`config.mk`:
```
export PLATFORM = ihp-sg13g2
export DESIGN_NAME = regfile_arbiter
export DESIGN_NICKNAME = d
export VERILOG_FILES = /design/src/rtl/regfile_arbiter_pkg.sv /design/src/rtl/rr_arb2.sv /design/src/rtl/regfile_arbiter.sv
export SDC_FILE = /design/constraint.sdc
export NUM_CORES = 1
export LEC_CHECK = 0
export ABC_AREA = 1
export BUFFER_PORTS_ARGS = -buffer_cell sg13g2_buf_4
export CORE_UTILIZATION = 30
export CTS_CLUSTER_DIAMETER = 60
export DETAILED_ROUTE_END_ITERATION = 10
export SLEW_MARGIN = 20
export SYNTH_ARGS = -nofsm -noshare
export SYNTH_HDL_FRONTEND = slang
export SYNTH_HIERARCHICAL = 1
export SYNTH_SLANG_ARGS = --single-unit
```
`constraint.sdc`:
```
create_clock -name clk -period 2 [get_ports clk]
set_input_delay 0.3 -clock clk [delete_from_list [all_inputs] [get_ports clk]]
set_output_delay 0.3 -clock clk [all_outputs]
set_load 0.05 [all_outputs]
```
`src/rtl/regfile_arbiter_pkg.sv`:
```
`default_nettype none
// ---------------------------------------------------------------------------
// regfile_arb_pkg: shared widths, FSM encoding and client ids. Rev 1.0
// ---------------------------------------------------------------------------
package regfile_arb_pkg;

    localparam int DW_DEFAULT = 16;
    localparam int AW_DEFAULT = 3;

    typedef enum logic [0:0] {
        IDLE  = 1'b0,
        ISSUE = 1'b1
    } state_t;

    localparam logic CLIENT0 = 1'b0;
    localparam logic CLIENT1 = 1'b1;

endpackage
`default_nettype wire

```
`src/rtl/rr_arb2.sv`:
```
`default_nettype none
// ---------------------------------------------------------------------------
// rr_arb2: combinational 2-way round-robin select. Rev 1.0
// ---------------------------------------------------------------------------
module rr_arb2
    import regfile_arb_pkg::*;
(
    input  logic req0,
    input  logic req1,
    input  logic prio,
    output logic winner,
    output logic any_req
);

    always_comb begin
        any_req = req0 | req1;
        winner  = CLIENT0;
        // A tie goes to whichever client the pointer currently favours.
        if (req0 && req1) begin
            winner = prio;
        end else if (req1) begin
            winner = CLIENT1;
        end
    end

endmodule
`default_nettype wire

```
`src/rtl/regfile_arbiter.sv`:
```
`default_nettype none
// ---------------------------------------------------------------------------
// regfile_arbiter: two-client round-robin access to a single-port register file. Rev 1.0
// ---------------------------------------------------------------------------
module regfile_arbiter
    import regfile_arb_pkg::*;
#(
    parameter int DW = DW_DEFAULT,
    parameter int AW = AW_DEFAULT
) (
    input  logic          clk,
    input  logic          reset_n,
    input  logic          req0,
    input  logic          req1,
    input  logic          we0,
    input  logic          we1,
    input  logic [AW-1:0] addr0,
    input  logic [AW-1:0] addr1,
    input  logic [DW-1:0] wdata0,
    input  logic [DW-1:0] wdata1,
    output logic          gnt0,
    output logic          gnt1,
    output logic          rvalid0,
    output logic          rvalid1,
    output logic [DW-1:0] rdata,
    output logic          rf_write,
    output logic [AW-1:0] rf_writenum,
    output logic [AW-1:0] rf_readnum,
    output logic [DW-1:0] rf_data_in,
    input  logic [DW-1:0] rf_data_out
);

    state_t        state;
    state_t        state_next;
    logic          prio;
    logic          winner;
    logic          any_req;
    logic          accept;
    logic          issue;
    logic          cmd_id;
    logic          cmd_we;
    logic [AW-1:0] cmd_addr;
    logic [DW-1:0] cmd_wdata;

    rr_arb2 u_rr_arb2 (
        .req0    (req0),
        .req1    (req1),
        .prio    (prio),
        .winner  (winner),
        .any_req (any_req)
    );

    assign issue  = (state == ISSUE);
    assign accept = (state == IDLE) && any_req;

    always_ff @(posedge clk or negedge reset_n) begin
        if (!reset_n) begin
            state <= IDLE;
        end else begin
            state <= state_next;
        end
    end

    always_comb begin
        state_next = state;
        case (state)
            IDLE:    if (any_req) state_next = ISSUE;
            ISSUE:   state_next = IDLE;
            default: state_next = IDLE;
        endcase
    end

    // Command register: the latched access drives the register file during ISSUE
    // and keeps the rf address/data outputs stable afterwards.
    always_ff @(posedge clk or negedge reset_n) begin
        if (!reset_n) begin
            prio      <= CLIENT0;
            cmd_id    <= CLIENT0;
            cmd_we    <= 1'b0;
            cmd_addr  <= '0;
            cmd_wdata <= '0;
        end else if (accept) begin
            prio      <= ~winner;
            cmd_id    <= winner;
            cmd_we    <= (winner == CLIENT1) ? we1    : we0;
            cmd_addr  <= (winner == CLIENT1) ? addr1  : addr0;
            cmd_wdata <= (winner == CLIENT1) ? wdata1 : wdata0;
        end
    end

    always_ff @(posedge clk or negedge reset_n) begin
        if (!reset_n) begin
            rdata   <= '0;
            rvalid0 <= 1'b0;
            rvalid1 <= 1'b0;
        end else begin
            rvalid0 <= issue && !cmd_we && (cmd_id == CLIENT0);
            rvalid1 <= issue && !cmd_we && (cmd_id == CLIENT1);
            if (issue && !cmd_we) begin
                rdata <= rf_data_out;
            end
        end
    end

    assign gnt0        = issue && (cmd_id == CLIENT0);
    assign gnt1        = issue && (cmd_id == CLIENT1);
    assign rf_write    = issue && cmd_we;
    assign rf_writenum = cmd_addr;
    assign rf_readnum  = cmd_addr;
    assign rf_data_in  = cmd_wdata;

endmodule
`default_nettype wire

```
# Word level (Yosys, flattened, before mapping)
# Index checks and enable logic that the tools add are counted.
# classes
muxes,7
bitwise_logic,4
reduce_logical,9
# op_table
op,n
two-way mux 16 bit,1
logical AND 1 bit,8
two-way mux 1 bit,4
two-way mux 3 bit,1
NOT 1 bit,3
case mux 1 bit (2 select lines),1
logical NOT 1 bit,1
bitwise OR 1 bit,1
# word_totals
input_bits,60
output_inout_bits,43
register_bits,41
wordCells,29

# Longest topological paths before layout
# Gate-level depths: netlist of the first run.
# logic_depth
word_depth,3
ltp_mapped,8
mapped_depth_nobuf,7

# Hierarchy
# Netlist of the first run, hierarchy kept.
# modules_own_cells
module,area_each_um2,cells_per_inst,instances,seq_area_each_um2
regfile_arbiter,3568.9,240,1,2008.5
rr_arb2,41.7,4,1,0.0

# Worst setup path before layout of the first run
# Ideal clock, no wire load.
# synth_timing
path_kind,register to output
from,register cmd_addr[0] (netlist: rf_readnum[0])
to,output port rf_writenum[0]
t_arrival_ns,0.558
path_stages_with_launch,2
path_slack_ns,1.142
path_cell_list,dfrbpq_1 buf_1
# synth_rtl
item,line,source
"start, declared",regfile_arbiter.sv:42,logic [AW-1:0] cmd_addr;
"start signal, assigned",regfile_arbiter.sv:86,cmd_addr <= (winner == CLIENT1) ? addr1 : addr0;
"end, declared",regfile_arbiter.sv:27,"output logic [AW-1:0] rf_writenum,"
# No word-level cell between the ends.

# Worst setup path after layout of the first run
# layout_timing
from,register prio
to,register cmd_wdata[13] (netlist: rf_data_in[13])
# layout_between
elab_chain_len,2
# layout_rtl
item,line,source
"start, declared",regfile_arbiter.sv:35,logic prio;
"start signal, assigned",regfile_arbiter.sv:83,prio <= ~winner;
two-way mux 1 bit,rr_arb2.sv:19,if (req0 && req1) begin
named net winner,regfile_arbiter.sv:36,logic winner;
two-way mux 16 bit,regfile_arbiter.sv:87,cmd_wdata <= (winner == CLIENT1) ? wdata1 : wdata0;
"end signal, assigned",regfile_arbiter.sv:87,
"end, declared",regfile_arbiter.sv:43,logic [DW-1:0] cmd_wdata;
# The timed path passes the listed nets, and every way through them passes these cells.
# A chain may end at the register's enable or synchronous reset.

==> out/results.ini, run 1 <==
[sta]
hold_violations=0
grt_setup_unrepaired=no
post-route-period-util_pct=55.0
drv_fanout=0
finalSetupViolations=0
worst_slew_pin_slew_ns=0.226
timing.final.crit_period_ns=1.10
fin_skew_ns=0.00862
max_freq_mhz=909
slew_violations=0
tns_ns=0
relSlewSlack_pct=91.0

[floorplanning]
ioPinCount=103
dieArea_um2=20900
die_h_um=145
std_cell_rows=28
initial_utilization_pct=31.2
die_w_um=145
tapCellCount=0
core_area_um2=11600

[min_path]
hold_depth=3
hold_path.class=in -> reg
hold_end=rdata[9]$_DFFE_PN0P_
min_from=rf_data_out[9]

[global_routing]
grt_usage_pct=5.54
antenna_found_initial=0
grt_pass1_wl_um=12800
grt_max_degree=9
grt_pass1_vias=1888
gr-total-overflow=0

[logic_synthesis]
synth_area_leader_cell=dfrbpq_1
ys_ff_latch=41
synth_area_um2=3610
synth_cells=244
yosys_warnings=4
avgSynthCellArea_um2=14.8
synth_top_area_share_pct=55.6
syn_nets=304
ys_top_cells_by_area=dfrbpq_1 (56%), nand2_1 (28%), o21ai_1 (4.5%), buf_8 (3.3%), inv_1 (2.9%)
synth.distinct_cells=14
seq_area_frac_synth_pct=55.6

[critical_path]
cpMaxStageDelayCell=dfrbpq_1
max_stage_delay_ns=0.20
cp_cell_sequence=inv_2, a21oi_2, inv_1, buf_1, buf_1, nand2_1, nand2_1, nand2_1, nand2_1
r2r-start=prio$_DFFE_PN0P_
r2r_slack_ns=0.90
arrival_ns=1.21
crit_type=reg -> reg
cp-end-kind=flip-flop
rr_worst_depth=9
worstPathMaxFanout=8
startpoint_type=flip-flop
r2r_end=rf_data_in[13]$_DFFE_PN0P_
worstPathRequired_ns=2.11
crit_top_cell=nand2_1

[place]
numPortBuffers=102
hpwl_um=6970
gp_congestion=0.530
dp.cells=352
placed_cell_area_um2=5030

[clock_tree]
clock_latency_ns=0.23
cts-resized-gates=0
cts_root_buf=buf_4
clk_pin_slew_ns=0.04
cts_made_buffers=9
cts.hold.buffers_added=0
htreeDepth=3
cts_num_sinks=41
cts_buffer_depth=2
postCtsSetupBuffers=0
tritoncts=built

[finish]
final_area_um2=5190
drive_gt1_share_pct=31.8
syn_to_final_growth_pct=43.9
antenna_cells=0
finalNetCount=423
fill_cells=721
fin_cells=368

[route]
routed_via_density=4.79
wl_metal2_um=4420
dr.pass1.iters=4
wl_metal4_um=48
wl_per_cell_um=22.5
drt-initial-drc-count=60
maxUsedRoutingLayer=Metal4
drc=0
vias=1763
antenna_left=0
wirelength_um=8270
dr_wl_metal3_um=3800

[pwr]
peakVddDrop_uv=8270
total_power_uw=2660
leakage_uw=0.435
power_density_nw_per_um2=513

[run]
drv_cap=0

[outcome]
status=complete, no violations

[logic make-up (layout without fill, tap and decap cells)]
| family | count (synthesis) | after routing | share of synthesized area [%] |
|---|---|---|---|
| buffers and inverters | 38 | 162 | 9.90 |
| and+or+nand+nor | 146 | 146 | 29.5 |
| DFF | 41 | 41 | 55.6 |
| AOI/OAI and AO/OA | 19 | 19 | 4.92 |
[layout make-up]
| type | instances | area [um2] | area share [%] |
|---|---|---|---|
| Sequential cell | 41 | 2010 | 38.7 |
| Timing Repair Buffer | 123 | 1630 | 31.4 |
| Multi-Input combinational cell | 165 | 1240 | 24.0 |
| Inverter | 23 | 140 | 2.69 |
| Clock buffer | 9 | 131 | 2.51 |
| Clock inverter | 7 | 38.1 | 0.733 |
[routing by layer]
metal	up-vias	track usage, %
Metal1	1003	-
Metal2	748	13.4
Metal3	12	9.25
Metal4	0	0
Metal5	-	0
[how the worst max path moves through the flow]
stage                                   start                          to  slack, ns  depth (start not counted)
floorplan           rf_readnum[0]$_DFFE_PN0P_              rf_writenum[0]       1.14                          1
global placement                         req1  rf_data_in[13]$_DFFE_PN0P_       0.74                         10
detailed placement                       req1   rf_data_in[0]$_DFFE_PN0P_       0.70                         10
CTS                          prio$_DFFE_PN0P_   rf_data_in[0]$_DFFE_PN0P_       0.88                          9
global route                 prio$_DFFE_PN0P_   rf_data_in[8]$_DFFE_PN0P_       0.74                          8
finish                       prio$_DFFE_PN0P_  rf_data_in[13]$_DFFE_PN0P_       0.90                          9
[Yosys cell counts]
cell type,count
buf_8,5
inv_4,2
buf_2,3
nand2_2,1
inv_1,19
buf_4,3
nor2_1,3
inv_2,2
o21ai_1,18
buf_1,4
nand2b_1,2
a21oi_2,1
nand2_1,140
dfrbpq_1,41
[critical path: cells and delay by family (launching register included)]
| family | cells | cell delay (ns) |
|---|---|---|
| buf+inv | 4 | 0.47 |
| simple gates | 4 | 0.19 |
| compound gates | 1 | 0.14 |
| flops | 1 | 0.20 |
[power by group]
group	total, uW	switching (uW)	internal, uW
clock	365	189	176
sequential	1430	70.3	1360
combinational	867	540	327
[flip-flops by register name, summed over array words and instances (netlist names)]
register	cells
rdata	16
issue	1
cmd_id	1
rf_data_in	16
prio	1
cmd_we	1
rvalid0	1
rf_readnum	3
rvalid1	1
[metrics by stage]
stage               setup slack [ns]  hold WS, ns  util (%)
floorplan                       1.14        0.255         -
global placement               0.736        0.275      43.4
detailed placement             0.701        0.275      43.4
CTS                            0.875        0.239      44.8
global route                   0.742        0.231      44.8
finish                         0.900        0.247      44.8
[placed cells by master, fill, tap and decap left out]
cell type / instances
a21oi_2: 1
buf_1: 21
buf_4: 111
dfrbpq_1: 41
inv_1: 26
inv_2: 2
inv_4: 2
nand2_1: 140
nand2_2: 1
nand2b_1: 2
nor2_1: 3
o21ai_1: 18
No activity file was read; power rests on OpenSTA's default activity.
==> run 2, diff against run 1 <==
--- a/config.mk
+++ b/config.mk
@@ -5,7 +5,7 @@
 export SDC_FILE = /design/constraint.sdc
 export NUM_CORES = 1
 export LEC_CHECK = 0
-export ABC_AREA = 1
+export ABC_AREA = 0
 export BUFFER_PORTS_ARGS = -buffer_cell sg13g2_buf_4
 export CORE_UTILIZATION = 30
 export CTS_CLUSTER_DIAMETER = 60
==> constraint.sdc (replaced) <==
create_clock -name clk -period 1.1 [get_ports clk]
set_input_delay 0.165 -clock clk [delete_from_list [all_inputs] [get_ports clk]]
set_output_delay 0.165 -clock clk [all_outputs]
set_load 0.05 [all_outputs]
==> out/results.ini, run 2 <==
[outcome]
status=complete, no violations

[route]
vias=1239  ; -30%
dr.pass1.iters=3  ; -1
wl_per_cell_um=28.9  ; +28%
drt-initial-drc-count=29  ; -52%
drc=0  ; unchanged
wirelength_um=7130  ; -14%
routed_via_density=5.02  ; +4.7%
antenna_left=0  ; unchanged

[logic_synthesis]
avgSynthCellArea_um2=27.9  ; +88%
synth_area_um2=3310  ; -8.2%
synth_cells=119  ; -51%
seq_area_frac_synth_pct=60.6  ; +5.0 points
synth.distinct_cells=12  ; -2
ys_ff_latch=41  ; unchanged
yosys_warnings=4  ; unchanged
syn_nets=179  ; -41%
yosysMostFrequentCell=mux2_1
synth_top_area_share_pct=60.6  ; +5.0 points
ys_top_cells_by_count=mux2_1 (55), dfrbpq_1 (41), and2_1 (4), buf_8 (4)
synth_area_leader_cell=dfrbpq_1
ys_top_cells_by_area=dfrbpq_1 (61%), mux2_1 (30%), buf_8 (2.8%), mux2_2 (1.8%), and2_1 (1.1%)
synthFlopType=dfrbpq_1

[critical_path]
cp_cell_sequence=nand2b_1, and2_1, buf_1, mux2_1, mux2_2
worstPathMaxFanout=4  ; -4
startpoint_type=flip-flop
worstPathRequired_ns=1.21  ; -0.90 ns
arrival_ns=1.09  ; -0.12 ns
max_stage_delay_ns=0.20  ; about the same
cpMaxStageDelayCell=mux2_1
cp_num_buf_inv=1  ; -3
cp-end-kind=flip-flop
path_delay_family=multiplexers
crit_type=reg -> reg

[clock_tree]
clk_pin_slew_ns=0.05  ; about the same
tritoncts=built
cts_num_sinks=41  ; unchanged
cts_root_buf=buf_4
cts_made_buffers=9  ; unchanged
cts_buffer_depth=2  ; unchanged
cts.hold.buffers_added=0  ; unchanged
htreeDepth=3  ; unchanged
cts-resized-gates=0  ; unchanged
clock_latency_ns=0.23  ; about the same
postCtsSetupBuffers=0  ; unchanged

[sta]
drv_fanout=0  ; unchanged
max_freq_mhz=1020  ; +13%
timing.final.crit_period_ns=0.977  ; -0.123 ns
finalSetupViolations=0  ; unchanged
whs_ns=0.119  ; -0.128 ns
relSlewSlack_pct=91.2  ; +0.23 points
worst_slew_pin_slew_ns=0.220  ; -0.00585 ns
post-route-period-util_pct=88.8  ; +34 points
slew_violations=0  ; unchanged
tns_ns=0  ; unchanged
grt_setup_unrepaired=no
fin_skew_ns=0.00679  ; -0.00183 ns
hold_violations=0  ; unchanged

[floorplanning]
die_h_um=140  ; -3.2%
std_cell_rows=27  ; -3.6%
tapCellCount=0  ; unchanged
die_w_um=140  ; -3.2%
ioPinCount=103  ; unchanged
dieArea_um2=19600  ; -6.2%
initial_utilization_pct=31.0  ; -0.13 points
core_area_um2=10700  ; -7.8%

[finish]
syn_to_final_growth_pct=49.8
layout_common_cells=buf_4 (111), mux2_1 (55), dfrbpq_1 (41), buf_1 (15), inv_1 (8)
drive_gt1_share_pct=48.6  ; +17 points
antenna_cells=0  ; unchanged
fin_cells=247  ; -33%
finalNetCount=302  ; -29%
final_area_um2=4960  ; -4.4%
layout_commonest_cell=buf_4

[pwr]
leakage_uw=0.399  ; -8.1%
power_density_nw_per_um2=1050  ; +110%
peakVddDrop_uv=5040  ; -39%

[place]
placed_cell_area_um2=4800  ; -4.6%
numPortBuffers=102  ; unchanged
dp.cells=231  ; -34%
hpwl_um=6110  ; -12%
gp_congestion=0.581  ; +9.7%

[global_routing]
grt_pass1_vias=1500  ; -21%
busiest_layer=Metal2
use_metal4_pct=0  ; unchanged
gr-usage-metal2_pct=12.5  ; -0.92 points
grt_usage_pct=5.23  ; -0.31 points
gr-total-overflow=0  ; unchanged
antenna_found_initial=0  ; unchanged
metal3_usage_pct=8.83  ; -0.42 points
grt_max_degree=9  ; unchanged
grt_pass1_wl_um=10700  ; -16%

[run]
drv_cap=0  ; unchanged

[min_path]
hold_path.class=in -> reg

## run 2: cell types whose count changed after synthesis, sizes merged, moves of 3 or more
| cell | change |
|---|---|
| nor2 | -3 |
| buf | -6 |
| nand2 | -141 |
| and2 | +4 |
| o21ai | -18 |
| mux2 | +58 |
| inv | -22 |
| nor2b | +4 |
## run 2: per-stage QoR
stage / utilization, % / worst slack (ns) / total power (uW)
floorplan: - / 0.192 / 3870
global placement: 44.9 / 0.108 / 4610
detailed placement: 44.9 / 0.0931 / 4620
CTS: 46.5 / 0.116 / 5280
global route: 46.5 / 0.0570 / 5440
finish: 46.5 / 0.123 / 5220
## run 2: worst paths after layout
kind / cells past startpoint / startpoint / slack (ns) / to
setup reg to reg: 5 / prio$_DFFE_PN0P_ / 0.12 / rf_data_in[3]$_DFFE_PN0P_
hold / removal: 2 / rf_data_out[1] / 0.12 / rdata[1]$_DFFE_PN0P_
setup / recovery: 5 / prio$_DFFE_PN0P_ / 0.12 / rf_data_in[3]$_DFFE_PN0P_
hold reg to reg: 1 / cmd_id$_DFFE_PN0P_ / 0.30 / rvalid0$_DFF_PN0_
min in group asynchronous: 1 / reset_n / 0.14 / rdata[1]$_DFFE_PN0P_
max in group asynchronous: 2 / reset_n / 0.66 / rdata[11]$_DFFE_PN0P_
## run 2: routing by layer
layer / routed length, um / vias to the layer above
Metal5: 0 / -
Metal4: 0 / 0
Metal3: 3360 / 0
Metal2: 3770 / 542
Metal1: - / 697
## run 2: cell type report
type / count / area, um2
Clock buffer: 9 / 131
Inverter: 1 / 5.44
Clock inverter: 7 / 38.1
Fill cell: 617 / 5720
Multi-Input combinational cell: 68 / 1160
Sequential cell: 41 / 2010
Timing Repair Buffer: 121 / 1630
## run 2: cell families after synthesis
family	after synthesis	synth area share, %
buf+inv	10	4.54
flops	41	60.6
mux	58	31.9
simple gates	10	2.96
## run 2: report_power, final
group	switching, uW	total [uW]	internal (uW)
clock	339	659	319
sequential	157	2710	2550
combinational	1010	1860	845
total	1510	5220	3710
==> run 3, diff against run 2 <==
--- a/config.mk
+++ b/config.mk
@@ -5,7 +5,7 @@
 export SDC_FILE = /design/constraint.sdc
 export NUM_CORES = 1
 export LEC_CHECK = 0
-export ABC_AREA = 0
+export ABC_AREA = 1
 export BUFFER_PORTS_ARGS = -buffer_cell sg13g2_buf_4
 export CORE_UTILIZATION = 30
 export CTS_CLUSTER_DIAMETER = 60
==> out/results.ini, run 3 (synthesis gave the netlist of run 1 again) <==
[outcome]
status=complete, no violations

[place]
hpwl_um=6920  ; +13%
numPortBuffers=102  ; unchanged
gp_congestion=0.535  ; -8.0%
dp.cells=359  ; +55%

[critical_path]
rr_worst_depth=8  ; +3
arrival_ns=1.06  ; -0.03 ns
r2r-start=prio$_DFFE_PN0P_
worstPathRequired_ns=1.22  ; about the same
worstPathMaxFanout=8  ; +4
r2r_end=rf_data_in[15]$_DFFE_PN0P_
r2r_slack_ns=0.16  ; +0.03 ns
startpoint_type=flip-flop
crit_type=reg -> reg
cp-end-kind=flip-flop

[route]
wirelength_um=8270  ; +16%
drc=0  ; unchanged
routed_via_density=4.79  ; -4.5%
antenna_left=0  ; unchanged
drt-initial-drc-count=91  ; +210%
dr_wl_metal3_um=3730  ; +11%
wl_metal4_um=15  ; +15 um
wl_metal2_um=4530  ; +20%
vias=1796  ; +45%
dr.pass1.iters=4  ; +1
wl_per_cell_um=22.1  ; -24%

[floorplanning]
dieArea_um2=20900  ; +6.7%
die_w_um=145  ; +3.3%
ioPinCount=103  ; unchanged
tapCellCount=0  ; unchanged
initial_utilization_pct=31.2  ; +0.13 points
die_h_um=145  ; +3.3%
core_area_um2=11600  ; +8.5%
std_cell_rows=28  ; +3.7%

[global_routing]
grt_pass1_vias=1898  ; +27%
grt_max_degree=9  ; unchanged
gr-total-overflow=0  ; unchanged
grt_usage_pct=5.53  ; +0.30 points
antenna_found_initial=0  ; unchanged
grt_pass1_wl_um=12800  ; +19%

[pwr]
peakVddDrop_uv=33300  ; +560%
leakage_uw=0.428  ; +7.1%
power_density_nw_per_um2=925  ; -12%

[sta]
post-route-period-util_pct=85.8  ; -3.0 points
tns_ns=0  ; unchanged
grt_setup_unrepaired=no
worst_slew_pin_slew_ns=0.229  ; +0.00931 ns
fin_skew_ns=0.00594  ; -0.000849 ns
drv_fanout=0  ; unchanged
hold_violations=0  ; unchanged
slew_violations=0  ; unchanged
relSlewSlack_pct=90.9  ; -0.37 points
finalSetupViolations=0  ; unchanged
max_freq_mhz=1060  ; +3.5%
timing.final.crit_period_ns=0.944  ; -0.0330 ns

[finish]
syn_to_final_growth_pct=46.7
fin_util_pct=45.7  ; -0.74 points
antenna_cells=0  ; unchanged
fin_cells=375  ; +52%
layout_common_cells=nand2_1 (140), buf_4 (111), dfrbpq_1 (41), inv_1 (26), buf_1 (23)
layout_commonest_cell=nand2_1
drive_gt1_share_pct=32.5  ; -16 points
finalNetCount=430  ; +42%

[clock_tree]
postCtsSetupBuffers=0  ; unchanged
cts-resized-gates=0  ; unchanged
htreeDepth=3  ; unchanged
clk_pin_slew_ns=0.05  ; about the same
cts_root_buf=buf_4
tritoncts=built
cts_made_buffers=9  ; unchanged
cts_num_sinks=41  ; unchanged
cts.hold.buffers_added=0  ; unchanged
cts_buffer_depth=2  ; unchanged
clock_latency_ns=0.23  ; about the same

[min_path]
hold_end=rdata[15]$_DFFE_PN0P_
hold_path.class=in -> reg
min_from=rf_data_out[15]
hold_depth=3  ; +1

[run]
drv_cap=0  ; unchanged

## run 3: cell type report
type	instances	area, um2
clock inverters	7	38.1
fillers	718	6290
flip-flops and latches	41	2010
inverters	23	140
multi-input cells	165	1240
clock buffers	9	131
repair buffers	130	1740
## run 3: through the flow
step	power (uW)	hold WS [ns]	instance area [um2]	worst slack, ns
6_report	4900	0.111	5300	0.156
5_1_grt	5120	0.0931	5300	0.0392
4_1_cts	4950	0.0995	5300	0.155
3_5_place_dp	4280	0.282	5130	0.120
3_3_place_gp	4260	0.276	5130	0.194
2_1_floorplan	3580	0.255	3610	0.373
## run 3: how the worst max path moves through the flow
| stage | start | endpoint | slack [ns] | cells after the start |
|---|---|---|---|---|
| floorplan | prio$_DFFE_PN0P_ | rf_readnum[0]$_DFFE_PN0P_ | 0.37 | 7 |
| global placement | req1 | rf_data_in[15]$_DFFE_PN0P_ | 0.19 | 9 |
| detailed placement | req1 | rf_data_in[15]$_DFFE_PN0P_ | 0.12 | 9 |
| CTS | prio$_DFFE_PN0P_ | rf_data_in[15]$_DFFE_PN0P_ | 0.15 | 8 |
| global route | prio$_DFFE_PN0P_ | rf_data_in[8]$_DFFE_PN0P_ | 0.04 | 8 |
| finish | prio$_DFFE_PN0P_ | rf_data_in[15]$_DFFE_PN0P_ | 0.16 | 8 |
## run 3: where the power goes
group,internal (uW),switching [uW]
registers,2480,132
logic,633,988
clock network,320,351
## run 3: critical path: stages (launching register included)
cell,delay (ns)
dfrbpq_1,0.20
inv_2,0.03
a21oi_2,0.06
buf_2,0.12
buf_1,0.18
nand2_1,0.10
nand2_1,0.06
nand2_1,0.05
nand2_1,0.03
## run 3: routing by layer
layer   vias up  share of wire, %  GRT usage [%]
Metal5        -                 0              0
Metal3        6                45           8.97
Metal4        0              0.18              0
Metal2      770                55           13.7
Metal1     1020                 -              -
